Note: the PDK is modified. The flow below ran on IHP SG13G2 with a modified .lib file, in which the cells' delays, pin capacitances and power were randomly rescaled. The results are therefore not those of the original IHP SG13G2. The other PDK files (.lef, .gds, wire RC) are unchanged.

File: src/rtl/sync_fifo_ctrl.sv
// Single-clock FIFO controller with occupancy count, almost-full/almost-empty thresholds,
// registered or first-word-fall-through read data, synchronous flush and sticky error flags.
module sync_fifo_ctrl #(
    parameter int WIDTH    = 8,
    parameter int DEPTH    = 16,
    parameter int FWFT     = 0,
    parameter int AF_LEVEL = DEPTH - 2,
    parameter int AE_LEVEL = 2,
    localparam int CW      = $clog2(DEPTH + 1)
) (
    input  logic             clk,
    input  logic             rst_n,
    input  logic [WIDTH-1:0] wdata,
    input  logic             wr_en,
    output logic             full,
    output logic             almost_full,
    output logic [WIDTH-1:0] rdata,
    input  logic             rd_en,
    output logic             empty,
    output logic             almost_empty,
    output logic [CW-1:0]    count,
    input  logic             flush,
    output logic             overflow,
    output logic             underflow,
    input  logic             clr_err
);

    localparam int PW = $clog2(DEPTH);
    localparam logic [PW-1:0] PTR_LAST = PW'(DEPTH - 1);
    localparam logic [CW-1:0] CNT_MAX  = CW'(DEPTH);
    localparam logic [CW-1:0] AF_CNT   = CW'(AF_LEVEL);
    localparam logic [CW-1:0] AE_CNT   = CW'(AE_LEVEL);

    logic [WIDTH-1:0] r_mem [DEPTH];
    logic [PW-1:0]    r_wptr;
    logic [PW-1:0]    r_rptr;
    logic [CW-1:0]    r_count;
    logic             r_full;
    logic             r_empty;
    logic             r_afull;
    logic             r_aempty;
    logic             r_ovf;
    logic             r_udf;

    logic             w_wr_acc;
    logic             w_rd_acc;
    logic             w_ovf_set;
    logic             w_udf_set;
    logic [CW-1:0]    w_count_nxt;
    logic [PW-1:0]    w_wptr_nxt;
    logic [PW-1:0]    w_rptr_nxt;

    // Explicit wrap so non-power-of-two depths never touch unused entries.
    function automatic logic [PW-1:0] ptr_inc(input logic [PW-1:0] ptr);
        if (ptr == PTR_LAST) begin
            return {PW{1'b0}};
        end else begin
            return ptr + PW'(1'b1);
        end
    endfunction

    // Request qualification and next-state for pointers and occupancy.
    always_comb begin
        w_wr_acc    = wr_en && !r_full  && !flush;
        w_rd_acc    = rd_en && !r_empty && !flush;
        w_ovf_set   = wr_en && r_full   && !flush;
        w_udf_set   = rd_en && r_empty  && !flush;
        w_count_nxt = r_count;
        w_wptr_nxt  = r_wptr;
        w_rptr_nxt  = r_rptr;
        if (flush) begin
            w_count_nxt = {CW{1'b0}};
            w_wptr_nxt  = {PW{1'b0}};
            w_rptr_nxt  = {PW{1'b0}};
        end else begin
            case ({w_wr_acc, w_rd_acc})
                2'b10:   w_count_nxt = r_count + CW'(1'b1);
                2'b01:   w_count_nxt = r_count - CW'(1'b1);
                default: w_count_nxt = r_count;
            endcase
            if (w_wr_acc) begin
                w_wptr_nxt = ptr_inc(r_wptr);
            end else begin
                w_wptr_nxt = r_wptr;
            end
            if (w_rd_acc) begin
                w_rptr_nxt = ptr_inc(r_rptr);
            end else begin
                w_rptr_nxt = r_rptr;
            end
        end
    end

    // Pointers, occupancy and status flags; flags are decoded from the next count so they
    // change only on clock edges and track the registered count exactly.
    always_ff @(posedge clk or negedge rst_n) begin
        if (!rst_n) begin
            r_wptr   <= {PW{1'b0}};
            r_rptr   <= {PW{1'b0}};
            r_count  <= {CW{1'b0}};
            r_full   <= 1'b0;
            r_empty  <= 1'b1;
            r_afull  <= 1'b0;
            r_aempty <= 1'b1;
        end else begin
            r_wptr   <= w_wptr_nxt;
            r_rptr   <= w_rptr_nxt;
            r_count  <= w_count_nxt;
            r_full   <= (w_count_nxt == CNT_MAX);
            r_empty  <= (w_count_nxt == {CW{1'b0}});
            r_afull  <= (w_count_nxt >= AF_CNT);
            r_aempty <= (w_count_nxt <= AE_CNT);
        end
    end

    // Sticky error flags; a new error in the same cycle as clr_err keeps the flag set.
    always_ff @(posedge clk or negedge rst_n) begin
        if (!rst_n) begin
            r_ovf <= 1'b0;
            r_udf <= 1'b0;
        end else begin
            if (w_ovf_set) begin
                r_ovf <= 1'b1;
            end else if (clr_err) begin
                r_ovf <= 1'b0;
            end
            if (w_udf_set) begin
                r_udf <= 1'b1;
            end else if (clr_err) begin
                r_udf <= 1'b0;
            end
        end
    end

    // Storage array; deliberately not reset.
    always_ff @(posedge clk) begin
        if (w_wr_acc) begin
            r_mem[r_wptr] <= wdata;
        end
    end

    generate
        if (FWFT != 0) begin : g_fwft
            // Head word is presented directly; forced to zero while nothing is stored.
            always_comb begin
                if (r_empty) begin
                    rdata = {WIDTH{1'b0}};
                end else begin
                    rdata = r_mem[r_rptr];
                end
            end
        end else begin : g_reg_read
            logic [WIDTH-1:0] r_rdata;

            // Output register loads the head word only on an accepted read.
            always_ff @(posedge clk or negedge rst_n) begin
                if (!rst_n) begin
                    r_rdata <= {WIDTH{1'b0}};
                end else if (w_rd_acc) begin
                    r_rdata <= r_mem[r_rptr];
                end
            end

            assign rdata = r_rdata;
        end
    endgenerate

    assign count        = r_count;
    assign full         = r_full;
    assign empty        = r_empty;
    assign almost_full  = r_afull;
    assign almost_empty = r_aempty;
    assign overflow     = r_ovf;
    assign underflow    = r_udf;

endmodule

File: config.mk
export PLATFORM = ihp-sg13g2
export DESIGN_NAME = sync_fifo_ctrl
export DESIGN_NICKNAME = d
export VERILOG_FILES = /design/src/rtl/sync_fifo_ctrl.sv
export SDC_FILE = /design/constraint.sdc
export NUM_CORES = 1
export LEC_CHECK = 0
export BUFFER_PORTS_ARGS = -buffer_cell sg13g2_buf_2
export CELL_PAD_IN_SITES_DETAIL_PLACEMENT = 1
export CELL_PAD_IN_SITES_GLOBAL_PLACEMENT = 1
export CORE_UTILIZATION = 33
export CTS_CLUSTER_SIZE = 7
export DETAILED_ROUTE_END_ITERATION = 12
export LIB_FILES = /design/modified/sg13g2_stdcell_typ_1p20V_25C.lib
export PLACE_DENSITY = 0.61
export SYNTH_ARGS = -nofsm -noshare
export SYNTH_HDL_FRONTEND = slang
export SYNTH_SLANG_ARGS = --single-unit
File: constraint.sdc
create_clock -name clk -period 2.1 [get_ports clk]
set_input_delay 0.525 -clock clk [delete_from_list [all_inputs] [get_ports clk]]
set_output_delay 0.525 -clock clk [all_outputs]
set_load 0.02 [all_outputs]
File: ihp-sg13g2_excerpts/config.mk
# Excerpt of ihp-sg13g2/config.mk
# A value set with ?= is a default, which the design's own settings replace.
export DONT_USE_CELLS += \
sg13g2_lgcp_1 \
sg13g2_sighold \
sg13g2_slgcp_1 \
sg13g2_dfrbp_2
export IO_PLACER_V ?= Metal2
export IO_PLACER_H ?= Metal3
export MIN_ROUTING_LAYER    ?= Metal2
export MAX_ROUTING_LAYER    ?= Metal5
File: ihp-sg13g2_excerpts/tech.lef
# Excerpt of ihp-sg13g2/lef/sg13g2_tech.lef
LAYER Metal1
  TYPE ROUTING ;
  DIRECTION HORIZONTAL ;
  PITCH 0.42 ;
  WIDTH 0.16 ;
END Metal1
LAYER Metal2
  TYPE ROUTING ;
  DIRECTION VERTICAL ;
  PITCH 0.48 ;
  WIDTH 0.20 ;
END Metal2
LAYER Metal3
  TYPE ROUTING ;
  DIRECTION HORIZONTAL ;
  PITCH 0.42 ;
  WIDTH 0.20 ;
END Metal3
LAYER Metal4
  TYPE ROUTING ;
  DIRECTION VERTICAL ;
  PITCH 0.48 ;
  WIDTH 0.20 ;
END Metal4
LAYER Metal5
  TYPE ROUTING ;
  DIRECTION HORIZONTAL ;
  PITCH 0.42 ;
  WIDTH 0.20 ;
END Metal5
# Excerpt of ihp-sg13g2/lef/sg13g2_stdcell.lef
SITE CoreSite
  CLASS CORE ;
  SIZE 0.48 BY 3.78 ;
END CoreSite
File: ihp-sg13g2_excerpts/setRC.tcl
# Excerpt of ihp-sg13g2/setRC.tcl
# Resistance in kohm and capacitance in pF, per um of wire. Final timing uses extracted values instead.
set_layer_rc -layer Metal2 -resistance 2.53519E-03 -capacitance 1.69121E-04
set_layer_rc -layer Metal3 -resistance 1.54329E-03 -capacitance 1.82832E-04
set_layer_rc -layer Metal4 -resistance 6.31424E-04 -capacitance 1.66454E-04
set_layer_rc -layer Metal5 -resistance 6.84051E-04 -capacitance 8.57431E-05
set_wire_rc -signal -resistance 2.07259E-03 -capacitance 1.73072E-04
set_wire_rc -clock -resistance 2.48603E-03 -capacitance 1.44812E-04
File: ihp-sg13g2_excerpts/modified/cells.lib
/* Modified .lib (not the original IHP SG13G2 values) */
/* Excerpt of the modified library that the flow read. It holds, for a selection of cell families,
   the type with the most instances after synthesis (run 1). It also covers part of the worst setup
   path after layout (run 1). Some of that path's arcs have their delay table, with only the index
   points near the path's slews and loads. Where several tables fit an arc's edges, the slowest sets
   its delay; tables that set no delay on this path are left out. Further tables are examples, with
   their first few index points only. Everything else is left out. */
/* /design/modified/sg13g2_stdcell_typ_1p20V_25C.lib (modified) */
library (sg13g2_stdcell_typ_1p20V_25C) {
  delay_model : table_lookup;
  capacitive_load_unit (1,pf);
  leakage_power_unit : "1pW";
  time_unit : "1ns";
  voltage_unit : "1V";
  nom_voltage : 1.2;
  power_lut_template (POWER_7x7ds1) {
    variable_1 : input_transition_time;
    variable_2 : total_output_net_capacitance;
  }
  lu_table_template (TIMING_DELAY_7x7ds1) {
    variable_1 : input_net_transition;
    variable_2 : total_output_net_capacitance;
  }
  power_lut_template (passive_POWER_7x1ds1) {
    variable_1 : input_transition_time;
  }
  cell (sg13g2_a22oi_1) {
    area : 10.8486;
    cell_leakage_power : 383.267;
    pin (Y) {
      direction : "output";
      function : "!((A1*A2)+(B1*B2))";
      max_capacitance : 0.3;
      timing () {
        related_pin : "A1";
        timing_sense : negative_unate;
        timing_type : combinational;
        cell_rise (TIMING_DELAY_7x7ds1) {
          index_1 ("0.0186, 0.0966");
          index_2 ("0.001, 0.0234, 0.039");
          values ( \
            "0.0465048, 0.159573, 0.237137", \
            "0.0705441, 0.188216, 0.266101" \
          );
        }
      }
    }
    pin (A1) {
      direction : "input";
      capacitance : 0.00270014;
    }
    pin (A2) {
      direction : "input";
      capacitance : 0.00269325;
    }
    pin (B1) {
      direction : "input";
      capacitance : 0.00264295;
    }
    pin (B2) {
      direction : "input";
      capacitance : 0.00262339;
    }
  }
  cell (sg13g2_and4_1) {
    area : 14.5152;
    cell_leakage_power : 267.36;
    pin (X) {
      direction : "output";
      function : "(A*B*C*D)";
      max_capacitance : 0.3;
      timing () {
        related_pin : "D";
        timing_sense : positive_unate;
        timing_type : combinational;
        cell_rise (TIMING_DELAY_7x7ds1) {
          index_1 ("0.0966, 0.174, 0.3294");
          index_2 ("0.001, 0.0234");
          values ( \
            "0.196114, 0.293492", \
            "0.220132, 0.318734", \
            "0.257057, 0.358831" \
          );
        }
      }
    }
    pin (A) {
      direction : "input";
      capacitance : 0.00196691;
    }
    pin (B) {
      direction : "input";
      capacitance : 0.00207151;
    }
    pin (C) {
      direction : "input";
      capacitance : 0.00206769;
    }
    pin (D) {
      direction : "input";
      capacitance : 0.00207429;
    }
  }
  cell (sg13g2_buf_1) {
    area : 7.2576;
    cell_leakage_power : 212.912;
    pin (X) {
      direction : "output";
      function : "A";
      max_capacitance : 0.3;
      internal_power () {
        related_pin : "A";
        rise_power (POWER_7x7ds1) {
          index_1 ("0.0186, 0.0966, 0.174");
          index_2 ("0.001, 0.0234");
          values ( \
            "0.00520012, 0.00557322", \
            "0.00495318, 0.00525899", \
            "0.00498775, 0.00521209" \
          );
        }
      }
    }
    pin (A) {
      direction : "input";
      capacitance : 0.00217285;
    }
  }
  cell (sg13g2_buf_2) {
    area : 9.072;
    pin (X) {
      direction : "output";
      function : "A";
      max_capacitance : 0.6;
      timing () {
        related_pin : "A";
        timing_sense : positive_unate;
        timing_type : combinational;
        cell_rise (TIMING_DELAY_7x7ds1) {
          index_1 ("0.0186, 0.0966");
          index_2 ("0.001, 0.0468");
          values ( \
            "0.0465367, 0.104748", \
            "0.077612, 0.13672" \
          );
        }
      }
    }
    pin (A) {
      direction : "input";
      capacitance : 0.00251449;
    }
  }
  cell (sg13g2_dfrbpq_1) {
    area : 48.9888;
    cell_leakage_power : 990.401;
    pin (Q) {
      direction : "output";
      function : "IQ";
      max_capacitance : 0.3;
      timing () {
        related_pin : "CLK";
        timing_sense : non_unate;
        timing_type : rising_edge;
        cell_rise (TIMING_DELAY_7x7ds1) {
          index_1 ("0.0186, 0.0966, 0.174");
          index_2 ("0.001, 0.0234");
          values ( \
            "0.14537, 0.206047", \
            "0.180311, 0.241523", \
            "0.204183, 0.265283" \
          );
        }
      }
    }
    pin (CLK) {
      direction : "input";
      capacitance : 0.00254811;
      internal_power () {
        rise_power (passive_POWER_7x1ds1) {
          index_1 ("0.0186, 0.0966");
          values ( \
            "0.00751182, 0.00724914" \
          );
        }
      }
    }
    pin (D) {
      direction : "input";
      capacitance : 0.00130605;
    }
    pin (RESET_B) {
      direction : "input";
      capacitance : 0.00467973;
    }
    ff (IQ,IQN) {
      clear : "RESET_B'";
      clocked_on : "CLK";
      next_state : "D";
    }
  }
  cell (sg13g2_inv_1) {
    area : 5.4432;
    cell_leakage_power : 170.739;
    pin (Y) {
      direction : "output";
      function : "!(A)";
      max_capacitance : 0.3;
      timing () {
        related_pin : "A";
        timing_sense : negative_unate;
        timing_type : combinational;
        cell_rise (TIMING_DELAY_7x7ds1) {
          index_1 ("0.0186, 0.0966, 0.174");
          index_2 ("0.001, 0.0234");
          values ( \
            "0.0213873, 0.0882928", \
            "0.0414267, 0.132474", \
            "0.0514377, 0.167471" \
          );
        }
      }
    }
    pin (A) {
      direction : "input";
      capacitance : 0.00352696;
    }
  }
  cell (sg13g2_mux2_1) {
    area : 18.144;
    cell_leakage_power : 605.994;
    pin (X) {
      direction : "output";
      function : "(!S*A0)+(S*A1)";
      max_capacitance : 0.3;
      timing () {
        related_pin : "S";
        timing_sense : negative_unate;
        timing_type : combinational;
        when : "(A0 * !A1)";
        cell_rise (TIMING_DELAY_7x7ds1) {
          index_1 ("0.174, 0.3294, 0.6408, 1.263");
          index_2 ("0.001, 0.0234");
          values ( \
            "0.15092, 0.212615", \
            "0.177082, 0.238833", \
            "0.213258, 0.275222", \
            "0.259323, 0.321752" \
          );
        }
      }
      internal_power () {
        related_pin : "S";
        rise_power (POWER_7x7ds1) {
          index_1 ("0.0186, 0.0966");
          index_2 ("0.001, 0.0234");
          values ( \
            "0.00789679, 0.00822791", \
            "0.00781732, 0.00813166" \
          );
        }
      }
    }
    pin (A0) {
      direction : "input";
      capacitance : 0.00266933;
    }
    pin (A1) {
      direction : "input";
      capacitance : 0.00276923;
    }
    pin (S) {
      direction : "input";
      capacitance : 0.0048483;
    }
  }
  cell (sg13g2_nand2_1) {
    area : 7.2576;
    cell_leakage_power : 213.676;
    pin (Y) {
      direction : "output";
      function : "!(A*B)";
      max_capacitance : 0.3;
    }
    pin (A) {
      direction : "input";
      capacitance : 0.00314566;
    }
    pin (B) {
      direction : "input";
      capacitance : 0.00324615;
    }
  }
  cell (sg13g2_nand2b_1) {
    area : 9.072;
    pin (Y) {
      direction : "output";
      function : "!(!A_N*B)";
      max_capacitance : 0.3;
      timing () {
        related_pin : "B";
        timing_sense : negative_unate;
        timing_type : combinational;
        cell_fall (TIMING_DELAY_7x7ds1) {
          index_1 ("0.0966, 0.174");
          index_2 ("0.039, 0.0648, 0.108");
          values ( \
            "0.195591, 0.284655, 0.433358", \
            "0.224234, 0.314546, 0.46352" \
          );
        }
      }
    }
    pin (A_N) {
      direction : "input";
      capacitance : 0.00244398;
    }
    pin (B) {
      direction : "input";
      capacitance : 0.00329765;
    }
  }
  cell (sg13g2_nor2_1) {
    area : 7.2576;
    cell_leakage_power : 110.288;
    pin (Y) {
      direction : "output";
      function : "!(A+B)";
      max_capacitance : 0.3;
    }
    pin (A) {
      direction : "input";
      capacitance : 0.00374004;
    }
    pin (B) {
      direction : "input";
      capacitance : 0.00359044;
    }
  }
  cell (sg13g2_nor2b_1) {
    area : 9.072;
    pin (Y) {
      direction : "output";
      function : "!(A+!B_N)";
      max_capacitance : 0.3;
      timing () {
        related_pin : "B_N";
        timing_sense : positive_unate;
        timing_type : combinational;
        cell_rise (TIMING_DELAY_7x7ds1) {
          index_1 ("0.0186, 0.0966");
          index_2 ("0.001, 0.0234");
          values ( \
            "0.0675772, 0.191007", \
            "0.0991033, 0.222766" \
          );
        }
      }
    }
    pin (A) {
      direction : "input";
      capacitance : 0.00359588;
    }
    pin (B_N) {
      direction : "input";
      capacitance : 0.00278709;
    }
  }
  cell (sg13g2_o21ai_1) {
    area : 9.072;
    cell_leakage_power : 298.87;
    pin (Y) {
      direction : "output";
      function : "!((A1+A2)*B1)";
      max_capacitance : 0.3;
      timing () {
        related_pin : "A1";
        timing_sense : negative_unate;
        timing_type : combinational;
        cell_rise (TIMING_DELAY_7x7ds1) {
          index_1 ("0.0186, 0.0966");
          index_2 ("0.001, 0.0234, 0.039");
          values ( \
            "0.0728572, 0.243753, 0.360773", \
            "0.10393, 0.279075, 0.396402" \
          );
        }
      }
    }
    pin (A1) {
      direction : "input";
      capacitance : 0.00397843;
    }
    pin (A2) {
      direction : "input";
      capacitance : 0.00394191;
    }
    pin (B1) {
      direction : "input";
      capacitance : 0.00378736;
    }
  }
  cell (sg13g2_or2_1) {
    area : 9.072;
    cell_leakage_power : 245.875;
    pin (X) {
      direction : "output";
      function : "(A+B)";
      max_capacitance : 0.3;
      timing () {
        related_pin : "A";
        timing_sense : positive_unate;
        timing_type : combinational;
        cell_rise (TIMING_DELAY_7x7ds1) {
          index_1 ("0.0186, 0.0966");
          index_2 ("0.001, 0.0234");
          values ( \
            "0.0586214, 0.127235", \
            "0.0972716, 0.166429" \
          );
        }
      }
    }
    pin (A) {
      direction : "input";
      capacitance : 0.00241938;
    }
    pin (B) {
      direction : "input";
      capacitance : 0.00225118;
    }
  }
  cell (sg13g2_tiehi) {
    area : 7.2576;
    cell_leakage_power : 77.8086;
    pin (L_HI) {
      direction : "output";
      function : "1";
    }
  }
  cell (sg13g2_xnor2_1) {
    area : 14.5152;
    cell_leakage_power : 321.366;
    pin (Y) {
      direction : "output";
      function : "!(A^B)";
      max_capacitance : 0.3;
      timing () {
        related_pin : "A";
        timing_sense : non_unate;
        timing_type : combinational;
        cell_rise (TIMING_DELAY_7x7ds1) {
          index_1 ("0.0186, 0.0966");
          index_2 ("0.001, 0.0234, 0.039");
          values ( \
            "0.0669072, 0.22929, 0.339907", \
            "0.100783, 0.268857, 0.379921" \
          );
        }
      }
    }
    pin (A) {
      direction : "input";
      capacitance : 0.00584666;
    }
    pin (B) {
      direction : "input";
      capacitance : 0.00529184;
    }
  }
}
Results with the modified .lib:
## Yosys cells after proc, flatten, opt, wreduce, memory -nomap -nowiden

Memory sizes are Yosys's and may differ from the RTL's. A register that Yosys moved wholly into a read port is not among the register bits.
Cells that the tools add are included.
W data, S select, Z words.

- Multiplexer cells: 13
- Magnitude comparators: 2
- Reductions and logical operators: 17
- Add/subtract/negate cells: 4
- Equal/unequal tests: 5

Operators by type and width:

| operator | number |
|---|---|
| $mux W4 | 6 |
| $pmux W5 S2 | 1 |
| $add A4 B1 Y4 const B | 2 |
| $eq A4 B4 Y1 const B | 2 |
| $logic_and A1 B1 Y1 | 8 |
| $reduce_bool A2 Y1 | 4 |
| $add A5 B1 Y5 const B | 1 |
| $eq A5 B5 Y1 const B | 1 |
| $ge A5 B4 Y1 const B | 1 |
| $le A5 B2 Y1 const B | 1 |
| $logic_not A5 Y1 | 1 |
| $mux W1 | 5 |
| $mux W5 | 1 |
| $sub A5 B1 Y5 const B | 1 |
| $logic_not A1 Y1 | 4 |
| $eq A2 B1 Y1 const B | 1 |
| $eq A2 B2 Y1 const B | 1 |

- Memories kept: 1
- Bits in writable memories: 128
- Input port bits: 14
- Output and inout port bits: 19
- Logic and storage cells: 51
- Register bits: 19

Memory list:

| memory | words | bits a word | rd ports | clocked after memory_dff | wr ports | RTL line | source |
|---|---|---|---|---|---|---|---|
| r_mem | 16 | 8 | 1 | 1 | 1 | 34 | `logic [WIDTH-1:0] r_mem [DEPTH];` |

## Longest topological paths before layout

Gate-level depths: netlist (run 1).

- Depth in word-level cells: 7
- Gate-level depth with buffers: 7
- Depth with buffers taken out: 5

## Worst setup path before layout (run 1)

OpenSTA, ideal clock, no wires.

- Path type: input-to-reg
- Start: input flush
- End: register r_full (netlist: full)
- Path slack: 0.701 ns
- Setup time: 0.113 ns
- Arrival time: 1.285 ns
- Path buffers: 1
- Stages on the path: 6
- Required time: 1.987 ns
- Cells stage by stage: buf_8 > nor2b_1 > nand3_1 > o21ai_1 > xnor2_1 > and4_1

- Word-level cells in the longest chain between the ends: 6
- Elaborated cells between the ends (all ways): 8
- Those cells by class: eq/ne (3); mux (2); reduce/logical (3)

RTL lines:

| element | RTL line | source |
|---|---|---|
| from (decl) | 22 | `input logic flush,` |
| $logic_not A1 Y1 | 64, 65 |  |
| $logic_and A1 B1 Y1, on equally long branches | 65, 64 |  |
| $eq A2 B1 Y1 or $eq A2 B2 Y1 (tied branches) | 76 | `case ({w_wr_acc, w_rd_acc})` |
| $pmux W5 S2 | 76 |  |
| $mux W5 * | 71 | `if (flush) begin` |
| $eq A5 B5 Y1 * | 109 | `r_full <= (w_count_nxt == CNT_MAX);` |
| to (signal assigned) | 109 |  |
| to (decl) | 38 | `logic r_full;` |

Mark *: on every way between the ends. The rest lies on a longest branch, timed or not.
A chain may end at the register's enable or synchronous reset.

## Final worst setup path (run 1)

- Start: input wr_en
- End: memory r_mem[11][7]

- Word-level cells in the longest chain between the ends: 4

RTL lines:

| element | RTL line | source |
|---|---|---|
| from (decl) | 14 | `input logic wr_en,` |
| $logic_and A1 B1 Y1 (2 in series) | 64 | `w_wr_acc = wr_en && !r_full && !flush;` |
| $mux W1 | 137 | `if (w_wr_acc) begin` |
| $mux W1 (not written as such) | 138 | `r_mem[r_wptr] <= wdata;` |
| to (decl) | 34 |  |

Every way passes these cells.

## Use of the excerpt's cells after synthesis (run 1)

Instances and area:

| cell | number | area of all instances (um^2) |
|---|---|---|
| dfrbpq_1 | 155 | 7593.3 |
| mux2_1 | 143 | 2594.6 |
| buf_1 | 33 | 239.5 |
| nand2_1 | 22 | 159.7 |
| nor2_1 | 19 | 137.9 |
| xnor2_1 | 12 | 174.2 |
| buf_2 | 11 | 99.8 |
| o21ai_1 | 11 | 99.8 |
| inv_1 | 11 | 59.9 |
| a22oi_1 | 7 | 75.9 |
| nand2b_1 | 7 | 63.5 |
| nor2b_1 | 7 | 63.5 |
| and4_1 | 3 | 43.5 |
| or2_1 | 3 | 27.2 |
| tiehi | 1 | 7.3 |
| other types (15) | 79 | 1843.4 |
| total | 524 | 13283.0 |

## Slew, load and delay along the final worst setup path (run 1)

With extracted wires. A load is pins plus wire; the timer also models wire resistance, so a delay can differ from the table's value at that load.

- Path type: input-to-reg
- Arrival at the input port: 0.5250 ns

Arcs:

| cell | pins | edges | input wire delay (ns) | slew at the input (ns) | output load (pF) | arc delay (ns) |
|---|---|---|---|---|---|---|
| buf_2 | A to X | rise to rise | 0.0000 | 0.0001 | 0.0186 | 0.0613 |
| nor2b_1 | B_N to Y | rise to rise | 0.0004 | 0.0392 | 0.0162 | 0.1598 |
| and4_1 | D to X | rise to rise | 0.0002 | 0.1405 | 0.0187 | 0.2870 |
| nand2b_1 | B to Y | rise to fall | 0.0002 | 0.1158 | 0.0997 | 0.4108 |
| mux2_1 | S to X | fall to rise | 0.0027 | 0.4749 | 0.0051 | 0.2052 |

- Arrival time: 1.6527 ns
- Required time: 2.2796 ns
- Path slack: 0.6270 ns

Results with the modified .lib:
==> results of run 1 <==
[power groups by stage]
stage	Sequential, mW	Combinational, mW	Clock, mW
floorplan	3.31	0.724	0
global placement	3.33	1.01	0
detailed placement	3.34	1.03	0
CTS	3.32	1.03	3.10
global route	3.35	1.12	3.24
finish	3.31	1.02	3.06
[state kept, by name, indices dropped and copies added, names as in the netlist]
| signal | flops |
|---|---|
| r_rptr | 4 |
| overflow | 1 |
| almost_full | 1 |
| almost_empty | 1 |
| r_wptr | 4 |
| empty | 1 |
| rdata | 8 |
| full | 1 |
| underflow | 1 |
| count | 5 |
| r_mem | 128 |
[worst max-delay path, stage by stage]
cell and delay (ns):
sg13g2_buf_2 0.06, sg13g2_nor2b_1 0.16, sg13g2_and4_1 0.29, sg13g2_nand2b_1 0.41, sg13g2_mux2_1 0.21
[worst max-delay path by stage]
stage,start,to,slack [ns],cells after the start
6_report,wr_en,r_mem[11][7],0.63,5
5_1_grt,flush,r_mem[5][4],0.58,7
2_1_floorplan,flush,full,0.70,6
3_3_place_gp,wr_en,r_mem[11][5],0.34,5
4_1_cts,wr_en,r_mem[13][3],0.65,6
3_5_place_dp,wr_en,r_mem[13][7],0.32,6
[cell usage in the layout (no fill, tap or decap), types with 6 or more instances in the layout]
master	count
sg13g2_xnor2_1	12
sg13g2_nor2b_1	7
sg13g2_dfrbpq_1	155
sg13g2_buf_1	56
sg13g2_buf_16	16
sg13g2_mux4_1	35
sg13g2_inv_1	11
sg13g2_a21oi_1	6
sg13g2_tiehi	128
sg13g2_buf_8	33
sg13g2_nand2_1	22
sg13g2_nor2_1	19
sg13g2_nand3_1	7
sg13g2_o21ai_1	11
sg13g2_buf_2	40
sg13g2_a22oi_1	7
sg13g2_nand2b_1	7
sg13g2_mux2_1	143
[per-layer routing]
layer   track usage [%]  up-vias  share of wire, %
Metal5                0        -                 0
Metal4                0        0              0.54
Metal3             10.5       29                45
Metal2             15.6     2094                54
Metal1                -     2343                 -
[kinds of logic after synthesis]
logic type	Yosys count	synth area share, %
other	1	0.0546
buffers and inverters	65	4.23
xor gates and xnor gates	14	1.53
muxes	178	29.6
DFF	155	57.2
AOI/OAI and AO/OA	25	1.83
and+or+nand+nor	86	5.61
[final cells by class]
| type | instances | area share (%) |
|---|---|---|
| timing repair buffer | 92 | 4.62 |
| tie | 128 | 5.81 |
| sequential | 155 | 47.5 |
| multi-input combinational | 303 | 32.0 |
| inverter | 11 | 0.374 |
| clock buffer | 54 | 9.69 |
==> load_flow_metrics.sql, run 1 <==
INSERT INTO impl_metrics (metric_group, metric, value, unit) VALUES
('cts', 'tritoncts', 'built', ''),
('cts', 'postCtsSetupBuffers', '0', ''),
('pwr', 'power.density', '462', 'nW/um2'),
('placement', 'dpl_cell_area', '14400', 'um2'),
('pwr', 'pwr-share-comb', '13.8', '%'),
('placement', 'placed_cells_incl_taps', '689', ''),
('flow_run', 'max_cap_violations', '0', ''),
('route', 'avgRoutedWirePerCell', '34.9', 'um'),
('global_route', 'gr-total-overflow', '0', ''),
('synth', 'top_flip_flop_cell_by_instance_count_after_synthesis', 'sg13g2_dfrbpq_1', ''),
('pwr', 'power.share.clock', '41.4', '%'),
('synth', 'synth_common_cells', 'sg13g2_dfrbpq_1 (155), sg13g2_mux2_1 (143), sg13g2_mux4_1 (35)', ''),
('hold_path', 'min_to', 'rdata[6]', ''),
('cts', 'cts.hold.buffers_added', '0', ''),
('placement', 'detailedPlace.worstSlack', '0.321', 'ns'),
('route', 'drc', '0', ''),
('sta', 'worst_hold_slack', '0.268', 'ns'),
('sta', 'grt_setup_unrepaired', 'no', ''),
('global_route', 'global_route_wire_length_before_repair', '38800', 'um'),
('run_status', 'failed_checks', 'max-fanout violations', ''),
('finish', 'insertedDiodeCount', '0', ''),
('pwr', 'p_int', '5.75', 'mW'),
('sta', 'fanout_violations', '1', ''),
('cts', 'cts_max_path_buffers', '3', ''),
('floorplanning', 'placeableCoreArea', '39300', 'um2'),
('sta', 'period_share', '70.1', '%'),
('global_route', 'largest_net_degree_at_the_start_of_global_routing', '17', ''),
('synth', 'synth.avg_cell_area', '25.3', 'um2'),
('cts', 'numClockSinks', '155', ''),
('placement', 'buffer_ports.inserted', '32', ''),
('sta', 'finalSetupViolCount', '0', ''),
('finish', 'drive_gt1_share', '12.4', '%'),
('sta', 'setup_ws', '0.627', 'ns'),
('global_route', 'first_global_vias', '5086', ''),
('hold_path', 'hp-class', 'register to register', ''),
('setup_path', 'r2r_slack', '0.76', 'ns'),
('cts', 'clkLatencyLatePin', '0.29', 'ns'),
('pwr', 'pwr-share-seq', '44.8', '%'),
('pwr', 'leakage', '2160', 'nW'),
('finish', 'number_of_filler_cells_placed_in_the_layout', '2530', ''),
('synth', 'netlist-cell-type-count', '30', ''),
('pwr', 'irDropWorstVdd', '6.85', 'mV'),
('route', 'route.vias.total', '4466', ''),
('route', 'finalWirelength', '25900', 'um'),
('synth', 'mappedNetlistArea', '13300', 'um2'),
('cts', 'h-tree-depth', '5', ''),
('setup_path', 'critical_path_class', 'input pin to register', ''),
('sta', 'slew_violations', '0', ''),
('setup_path', 'worst_r2r_startpoint', 'r_rptr[1]', ''),
('synth', 'synthMostInstantiatedCell', 'sg13g2_dfrbpq_1', ''),
('setup_path', 'ff2ff_path_depth', '6', ''),
('synth', 'dominant_cells_by_area_after_synthesis', 'sg13g2_dfrbpq_1 (57%), sg13g2_mux2_1 (20%), sg13g2_mux4_1 (10%), sg13g2_buf_1 (1.8%), sg13g2_xnor2_1 (1.3%)', ''),
('finish', 'seqCellArea', '7590', 'um2'),
('run_status', 'outcome', 'finished with violations', ''),
('finish', 'postLayoutCellArea', '16000', 'um2'),
('route', 'vias_per_cell', '6.01', ''),
('sta', 'achievable-frequency', '679', 'MHz'),
('global_route', 'grtUsageTotal', '6.39', '%'),
('setup_path', 'cp-end-kind', 'register', ''),
('synth', 'synth_sequential_area_ratio', '57.2', '%'),
('setup_path', 'cp_data_required_time', '2.28', 'ns'),
('finish', 'final_standard_cell_count_with_taps_included_and_fillers_excluded', '743', ''),
('placement', 'detailedPlacementHpwl', '18700', 'um'),
('floorplanning', 'n_tap_cell', '0', ''),
('sta', 'fin_tns_setup', '0', 'ns'),
('floorplanning', 'die_w', '236', 'um'),
('cts', 'post_cts_resize_count', '0', ''),
('floorplanning', 'ios', '33', ''),
('synth', 'yosys_warnings', '1', ''),
('sta', 'timing.final.hold_violations', '0', ''),
('finish', 'area_growth_syn_to_layout', '20.4', '%');
(Power assumes the default switching activity.)
==> run 2, diff against run 1 <==
ABC_AREA = 1   (was not set)
PLACE_DENSITY = 0.65   (was 0.61)
clock period = 1.4 ns   (was 2.1 ns; I/O delays follow)
Results with the modified .lib:
==> load_flow_metrics.sql, run 2 <==
INSERT INTO impl_metrics (metric_group, metric, value, unit) VALUES
('finish', 'flip_flop_count_of_the_largest_register_after_layout', '128', ''),
('finish', 'postLayoutCellArea', '16900', 'um2'),
('setup_path', 'critical-path-slowest-cell', 'sg13g2_dfrbpq_1', ''),
('synth', 'synth.avg_cell_area', '15.6', 'um2'),
('setup_path', 'worstSetupStartpoint', 'r_rptr[0]', ''),
('hold_path', 'worst_hold_startpoint', 'clr_err', ''),
('floorplanning', 'placeableCoreArea', '39300', 'um2'),
('cts', 'tritoncts', 'built', ''),
('placement', 'detailedPlace.worstSlack', '-0.0176', 'ns'),
('route', 'drt_first_pass_iters', '4', ''),
('finish', 'insertedDiodeCount', '0', ''),
('sta', 'fanout_violations', '1', ''),
('global_route', 'number_of_antenna_violations_at_the_first_check_in_global_routing', '0', ''),
('pwr', 'irDropWorstVdd', '11.4', 'mV'),
('finish', 'drive_gt1_share', '15.1', '%'),
('setup_path', 'cp-end-kind', 'register', ''),
('route', 'metal3_length', '12700', 'um'),
('route', 'drtIter0Drc', '259', ''),
('sta', 'achievable-frequency', '822', 'MHz'),
('route', 'route.vias.total', '6276', ''),
('sta', 'timing.final.hold_violations', '0', ''),
('placement', 'routabilityCongestion', '0.442', ''),
('floorplanning', 'die_height', '235', 'um'),
('synth', 'synth_top_cell_area_share', '57.3', '%'),
('global_route', 'global_route_wire_length_before_repair', '46000', 'um'),
('setup_path', 'critical_path_class', 'register to register', ''),
('floorplanning', 'ios', '33', ''),
('floorplanning', 'die_w', '235', 'um'),
('cts', 'cts_max_path_buffers', '3', ''),
('placement', 'dpl_cell_area', '15400', 'um2'),
('floorplanning', 'dieArea', '55400', 'um2'),
('finish', 'area_growth_syn_to_layout', '27.7', '%'),
('route', 'antenna_violating_nets_post_route', '0', ''),
('finish', 'layout.cells.most_common', 'sg13g2_o21ai_1', ''),
('sta', 'finClkSkew', '0.00533', 'ns'),
('route', 'drc', '0', ''),
('cts', 'root_buffer', 'sg13g2_buf_8', ''),
('global_route', 'gr-total-overflow', '0', ''),
('finish', 'most_flops_register', 'r_mem', ''),
('synth', 'netlist-cell-type-count', '26', ''),
('floorplanning', 'floorplan.initialDensity', '33.7', '%'),
('hold_path', 'hp-class', 'input pin to register', ''),
('route', 'avgRoutedWirePerCell', '26.0', 'um'),
('finish', 'layout_common_cells', 'sg13g2_o21ai_1 (167), sg13g2_dfrbpq_1 (154), sg13g2_nand2_1 (147)', ''),
('sta', 'setup_ws', '0.183', 'ns'),
('route', 'vias_per_cell', '5.54', ''),
('setup_path', 'critical_path.most_common_cell', 'sg13g2_o21ai_1', ''),
('sta', 'grt_setup_unrepaired', 'no', ''),
('synth', 'mappedNetlistArea', '13300', 'um2'),
('setup_path', 'worst_r2r_startpoint', 'r_rptr[0]', ''),
('pwr', 'leakage', '2020', 'nW'),
('synth', 'synthMostInstantiatedCell', 'sg13g2_o21ai_1', ''),
('setup_path', 'worst-endpoint-arrival', '1.39', 'ns'),
('cts', 'clkLatencyLatePin', '0.29', 'ns'),
('sta', 'timing.slew.headroom', '88.9', '%'),
('synth', 'syn_inst', '848', ''),
('floorplanning', 'n_tap_cell', '0', ''),
('synth', 'synth_area_leader_cell', 'sg13g2_dfrbpq_1', ''),
('cts', 'tritoncts.num_buffers', '49', ''),
('placement', 'detailedPlacementHpwl', '22800', 'um'),
('floorplanning', 'floorplan.rows', '52', ''),
('setup_path', 'cp_slowest_stage_delay', '0.20', 'ns'),
('run_status', 'outcome', 'finished with violations', ''),
('synth', 'top_flip_flop_cell_by_instance_count_after_synthesis', 'sg13g2_dfrbpq_1', ''),
('pwr', 'power.density', '695', 'nW/um2'),
('synth', 'synth_sequential_area_ratio', '57.3', '%'),
('global_route', 'largest_net_degree_at_the_start_of_global_routing', '17', ''),
('sta', 'slew_violations', '0', ''),
('finish', 'nNetsFinal', '1144', ''),
('setup_path', 'path_delay_family', 'compound AO/OA/AOI/OAI gates', ''),
('cts', 'cts.hold.buffers_added', '0', ''),
('route', 'finalWirelength', '29500', 'um'),
('route', 'drt-metal2-wl', '16100', 'um'),
('synth', 'dominant_cells_by_area_after_synthesis', 'sg13g2_dfrbpq_1 (57%), sg13g2_o21ai_1 (11%), sg13g2_nand2_1 (8.1%), sg13g2_nor2_1 (5.6%), sg13g2_buf_1 (2.7%)', ''),
('sta', 'period_share', '86.9', '%'),
('sta', 'worst-slew-pin-transition', '0.279', 'ns'),
('setup_path', 'cp_data_required_time', '1.58', 'ns'),
('global_route', 'first_global_vias', '6766', ''),
('sta', 'finalSetupViolCount', '0', ''),
('cts', 'h-tree-depth', '5', ''),
('sta', 'min_period', '1.22', 'ns'),
('cts', 'numClockSinks', '155', ''),
('cts', 'clk_pin_slew_worst_paths', '0.02', 'ns'),
('synth', 'yosys_register_bits', '155', ''),
('run_status', 'failed_checks', 'max-fanout violations', ''),
('setup_path', 'startpoint_class_of_the_critical_path', 'register', ''),
('synth', 'synth_common_cells', 'sg13g2_o21ai_1 (167), sg13g2_dfrbpq_1 (155), sg13g2_nand2_1 (148)', ''),
('setup_path', 'cp_num_buf_inv', '4', ''),
('placement', 'buffer_ports.inserted', '32', ''),
('setup_path', 'worst-path-max-fanout', '8', ''),
('global_route', 'grtUsageTotal', '7.25', '%'),
('flow_run', 'max_cap_violations', '0', ''),
('route', 'metal4RoutedLength', '711', 'um'),
('setup_path', 'crit_chain', 'inv_1 > nor2_2 > inv_2 > buf_8 > buf_2 > o21ai_1 > o21ai_1 > a21oi_1 > o21ai_1', ''),
('synth', 'yosys_warnings', '1', '');
[run 2: changes by cell type in the layout (fill, tap and decap cells not counted), moves of 18 or more]
cell,delta
sg13g2_a21oi_1,+21
sg13g2_buf_1,+19
sg13g2_buf_2,+27
sg13g2_buf_4,+18
sg13g2_inv_1,+46
sg13g2_mux2_1,-143
sg13g2_mux4_1,-35
sg13g2_nand2_1,+125
sg13g2_nand3_1,+27
sg13g2_nor2_1,+83
sg13g2_nor4_1,+19
sg13g2_o21ai_1,+156
[run 2: stage by stage]
step	total power [mW]	cells	utilization, %	TNS, ns	hold WS [ns]
finish	11.8	1133	43.0	0	0.203
global route	12.4	1133	43.0	0	0.179
CTS	11.8	1133	43.0	0	0.186
detailed placement	7.19	1079	39.0	-0.0746	0.263
global placement	7.16	1079	39.0	0	0.260
floorplan	6.21	975	-	0	0.248
[run 2: layout make-up]
type,instances,area [um2]
Sequential cell,155,7600
Clock buffer,54,1550
Fill cell,2754,22400
Multi-Input combinational cell,565,4800
Inverter,61,350
Tie cell,128,929
Timing Repair Buffer,170,1710
[run 2: path summary, 6_finish.rpt]
check / end / slack, ns / cells past startpoint
max in group asynchronous: rdata[2] / 0.78 / 3
min in group asynchronous: overflow / 0.25 / 1
hold reg to reg: r_mem[1][3] / 0.27 / 2
hold / removal: underflow / 0.20 / 2
setup reg to reg: rdata[0] / 0.18 / 9
setup / recovery: rdata[0] / 0.18 / 9
[run 2: cells by family (layout without fill, tap and decap cells)]
| logic type | Yosys count | after routing | share of synthesized area, % |
|---|---|---|---|
| other cells | 1 | 128 | 0.0547 |
| flops | 155 | 155 | 57.3 |
| buf+inv | 127 | 285 | 6.62 |
| simple gates | 363 | 363 | 22.0 |
| compound gates | 200 | 200 | 13.9 |
| xor+xnor | 2 | 2 | 0.219 |
[run 2: report_power, final]
part           switching, mW  internal [mW]  total, mW
registers              0.302           4.71       5.01
logic                   1.44          0.709       2.15
clock network           1.47           3.13       4.61
total                   3.21           8.55       11.8
[run 2: layer usage]
metal | share of wire, % | track usage [%] | up-vias
Metal1 | - | - | 3347
Metal2 | 55 | 18.2 | 2851
Metal3 | 43 | 11.5 | 78
Metal4 | 2.4 | 0 | 0
Metal5 | 0 | 0 | -
[run 2: repair_timing]
item                                   CTS  global route
setup buffers                            0             0
gates resized for setup                  0             4
setup endpoints to repair                0             6
endpoints found under the hold margin    0             0
==> run 3, diff against run 2 <==
BUFFER_PORTS_ARGS = not set   (was -buffer_cell sg13g2_buf_2)
DONT_BUFFER_PORTS = 1   (was not set)
PLACE_DENSITY = 0.63   (was 0.65)
Results with the modified .lib:
==> load_flow_metrics.sql, run 3 (synthesized netlist as in run 2, its figures left out) <==
INSERT INTO impl_metrics (metric_group, metric, value, unit) VALUES
('run_status', 'outcome', 'finished with violations', ''),
('run_status', 'failed_checks', 'max-fanout violations', ''),
('placement', 'routabilityCongestion', '0.436', ''),
('setup_path', 'worstSetupStartpoint', 'r_rptr[0]', ''),
('sta', 'min_period', '1.26', 'ns'),
('cts', 'h-tree-depth', '5', ''),
('route', 'vias_per_cell', '5.67', ''),
('pwr', 'leakage', '2060', 'nW'),
('setup_path', 'cp_data_required_time', '1.57', 'ns'),
('route', 'finalWirelength', '29900', 'um'),
('finish', 'area_growth_syn_to_layout', '23.0', '%'),
('setup_path', 'startpoint_class_of_the_critical_path', 'register', ''),
('sta', 'worst_hold_slack', '0.108', 'ns'),
('floorplanning', 'ios', '33', ''),
('route', 'top_signal_layer_used', 'Metal5', ''),
('setup_path', 'critical_path.most_common_cell', 'sg13g2_o21ai_1', ''),
('route', 'metal3_length', '13200', 'um'),
('global_route', 'largest_net_degree_at_the_start_of_global_routing', '28', ''),
('route', 'drtIter0Drc', '324', ''),
('finish', 'layout_common_cells', 'sg13g2_o21ai_1 (167), sg13g2_dfrbpq_1 (155), sg13g2_nand2_1 (148)', ''),
('route', 'drt-metal2-wl', '16400', 'um'),
('cts', 'cts_max_path_buffers', '3', ''),
('sta', 'timing.final.hold_violations', '0', ''),
('finish', 'insertedDiodeCount', '0', ''),
('cts', 'clk_pin_slew_worst_paths', '0.02', 'ns'),
('setup_path', 'worst_r2r_startpoint', 'r_rptr[0]', ''),
('sta', 'worst-slew-pin-transition', '0.273', 'ns'),
('sta', 'fanout_violations', '1', ''),
('flow_run', 'max_cap_violations', '0', ''),
('finish', 'most_flops_register', 'r_mem', ''),
('floorplanning', 'floorplan.initialDensity', '33.7', '%'),
('setup_path', 'critical-path-slowest-cell', 'sg13g2_dfrbpq_1', ''),
('pwr', 'power.density', '715', 'nW/um2'),
('sta', 'finalSetupViolCount', '0', ''),
('setup_path', 'worst-endpoint-arrival', '1.44', 'ns'),
('sta', 'grt_setup_unrepaired', 'no', ''),
('pwr', 'power.total', '11.7', 'mW'),
('sta', 'period_share', '90.3', '%'),
('route', 'route.vias.total', '6130', ''),
('placement', 'detailedPlace.worstSlack', '-0.00872', 'ns'),
('pwr', 'irDropWorstVdd', '14.2', 'mV'),
('finish', 'drive_gt1_share', '11.0', '%'),
('floorplanning', 'die_height', '235', 'um'),
('setup_path', 'crit_chain', 'inv_1 > nand2_1 > buf_4 > buf_1 > o21ai_1 > nor4_2 > nor3_1 > nand2b_1 > o21ai_1', ''),
('finish', 'nNetsFinal', '1092', ''),
('route', 'drt_first_pass_iters', '4', ''),
('finish', 'seqCellArea', '7590', 'um2'),
('global_route', 'gr-total-overflow', '0', ''),
('route', 'drc', '0', ''),
('route', 'avgRoutedWirePerCell', '27.7', 'um'),
('finish', 'flip_flop_count_of_the_largest_register_after_layout', '128', ''),
('cts', 'numClockSinks', '155', ''),
('cts', 'tritoncts.num_buffers', '49', ''),
('floorplanning', 'n_tap_cell', '0', ''),
('cts', 'tritoncts', 'built', ''),
('global_route', 'number_of_antenna_violations_at_the_first_check_in_global_routing', '0', ''),
('route', 'metal4RoutedLength', '262', 'um'),
('finish', 'number_of_filler_cells_placed_in_the_layout', '2766', ''),
('hold_path', 'hold-path-cell-count', '1', ''),
('setup_path', 'cp-end-kind', 'register', ''),
('hold_path', 'hp-class', 'input pin to register', ''),
('floorplanning', 'floorplan.rows', '52', ''),
('sta', 'finClkSkew', '0.00667', 'ns'),
('sta', 'slew_violations', '0', ''),
('cts', 'clkLatencyLatePin', '0.30', 'ns'),
('cts', 'root_buffer', 'sg13g2_buf_8', ''),
('floorplanning', 'dieArea', '55400', 'um2'),
('setup_path', 'worst-path-max-fanout', '8', ''),
('floorplanning', 'placeableCoreArea', '39300', 'um2'),
('sta', 'achievable-frequency', '791', 'MHz'),
('global_route', 'global_route_wire_length_before_repair', '45700', 'um'),
('placement', 'detailedPlacementHpwl', '22400', 'um'),
('setup_path', 'critical_path_class', 'register to register', ''),
('floorplanning', 'die_w', '235', 'um'),
('finish', 'multi_input_area', '4790', 'um2'),
('finish', 'layout.cells.most_common', 'sg13g2_o21ai_1', ''),
('finish', 'post-route-util', '41.4', '%'),
('global_route', 'grtUsageTotal', '7.32', '%'),
('sta', 'timing.slew.headroom', '89.1', '%'),
('global_route', 'first_global_vias', '6589', ''),
('setup_path', 'cp_slowest_stage_delay', '0.21', 'ns'),
('setup_path', 'ff2ff_path_depth', '9', ''),
('sta', 'setup_ws', '0.136', 'ns'),
('route', 'antenna_violating_nets_post_route', '0', ''),
('hold_path', 'worst_hold_startpoint', 'flush', ''),
('placement', 'buffer_ports.inserted', '0', '');
[run 3: cell types whose count changed in the layout (fill, tap and decap cells not counted), sizes merged]
cell / previous run / this run
buf: 224 / 172
[run 3: metal layers]
| metal | vias to the layer above | track usage, % |
|---|---|---|
| Metal5 | - | 0 |
| Metal4 | 2 | 0 |
| Metal3 | 45 | 11.7 |
| Metal2 | 2839 | 18.2 |
| Metal1 | 3244 | - |
[run 3: timing repair]
action                     CTS  global route
setup buffers                0             1
setup endpoints to repair    0             4
resized for setup            0             2
hold buffers                 0             0
[run 3: path summary, 6_finish.rpt]
kind | endpoint | slack (ns)
max | rdata[2] | 0.14
min | r_wptr[2] | 0.11
max reg2reg | rdata[2] | 0.14
min reg2reg | r_mem[13][5] | 0.27
max in group asynchronous | rdata[3] | 1.23
min in group asynchronous | almost_empty | 0.15
[run 3: power breakdown]
part	switching (mW)	internal (mW)	total [mW]
registers	0.383	4.71	5.09
logic	1.32	0.619	1.94
clock network	1.48	3.14	4.62
total	3.19	8.46	11.7
[run 3: cell type report]
class	count	share of cell area, %
clock buffer	54	9.50
inverter	61	2.16
multi-input combinational	565	29.4
sequential	155	46.6
tie	128	5.70
timing repair buffer	118	6.70
[run 3: metrics by stage]
| step | std cells | setup TNS, ns | instance area, um2 |
|---|---|---|---|
| 2_1_floorplan | 975 | 0 | 14200 |
| 3_3_place_gp | 1026 | 0 | 14700 |
| 3_5_place_dp | 1026 | -0.00872 | 14700 |
| 4_1_cts | 1080 | 0 | 16300 |
| 5_1_grt | 1081 | 0 | 16300 |
| 6_report | 1081 | 0 | 16300 |
[run 3: worst max-delay path, delay by kind of cell (launching register included)]
| kind | cells | cell delay [ns] |
|---|---|---|
| flops | 1 | 0.21 |
| compound gates | 2 | 0.21 |
| buf+inv | 3 | 0.35 |
| simple gates | 4 | 0.35 |
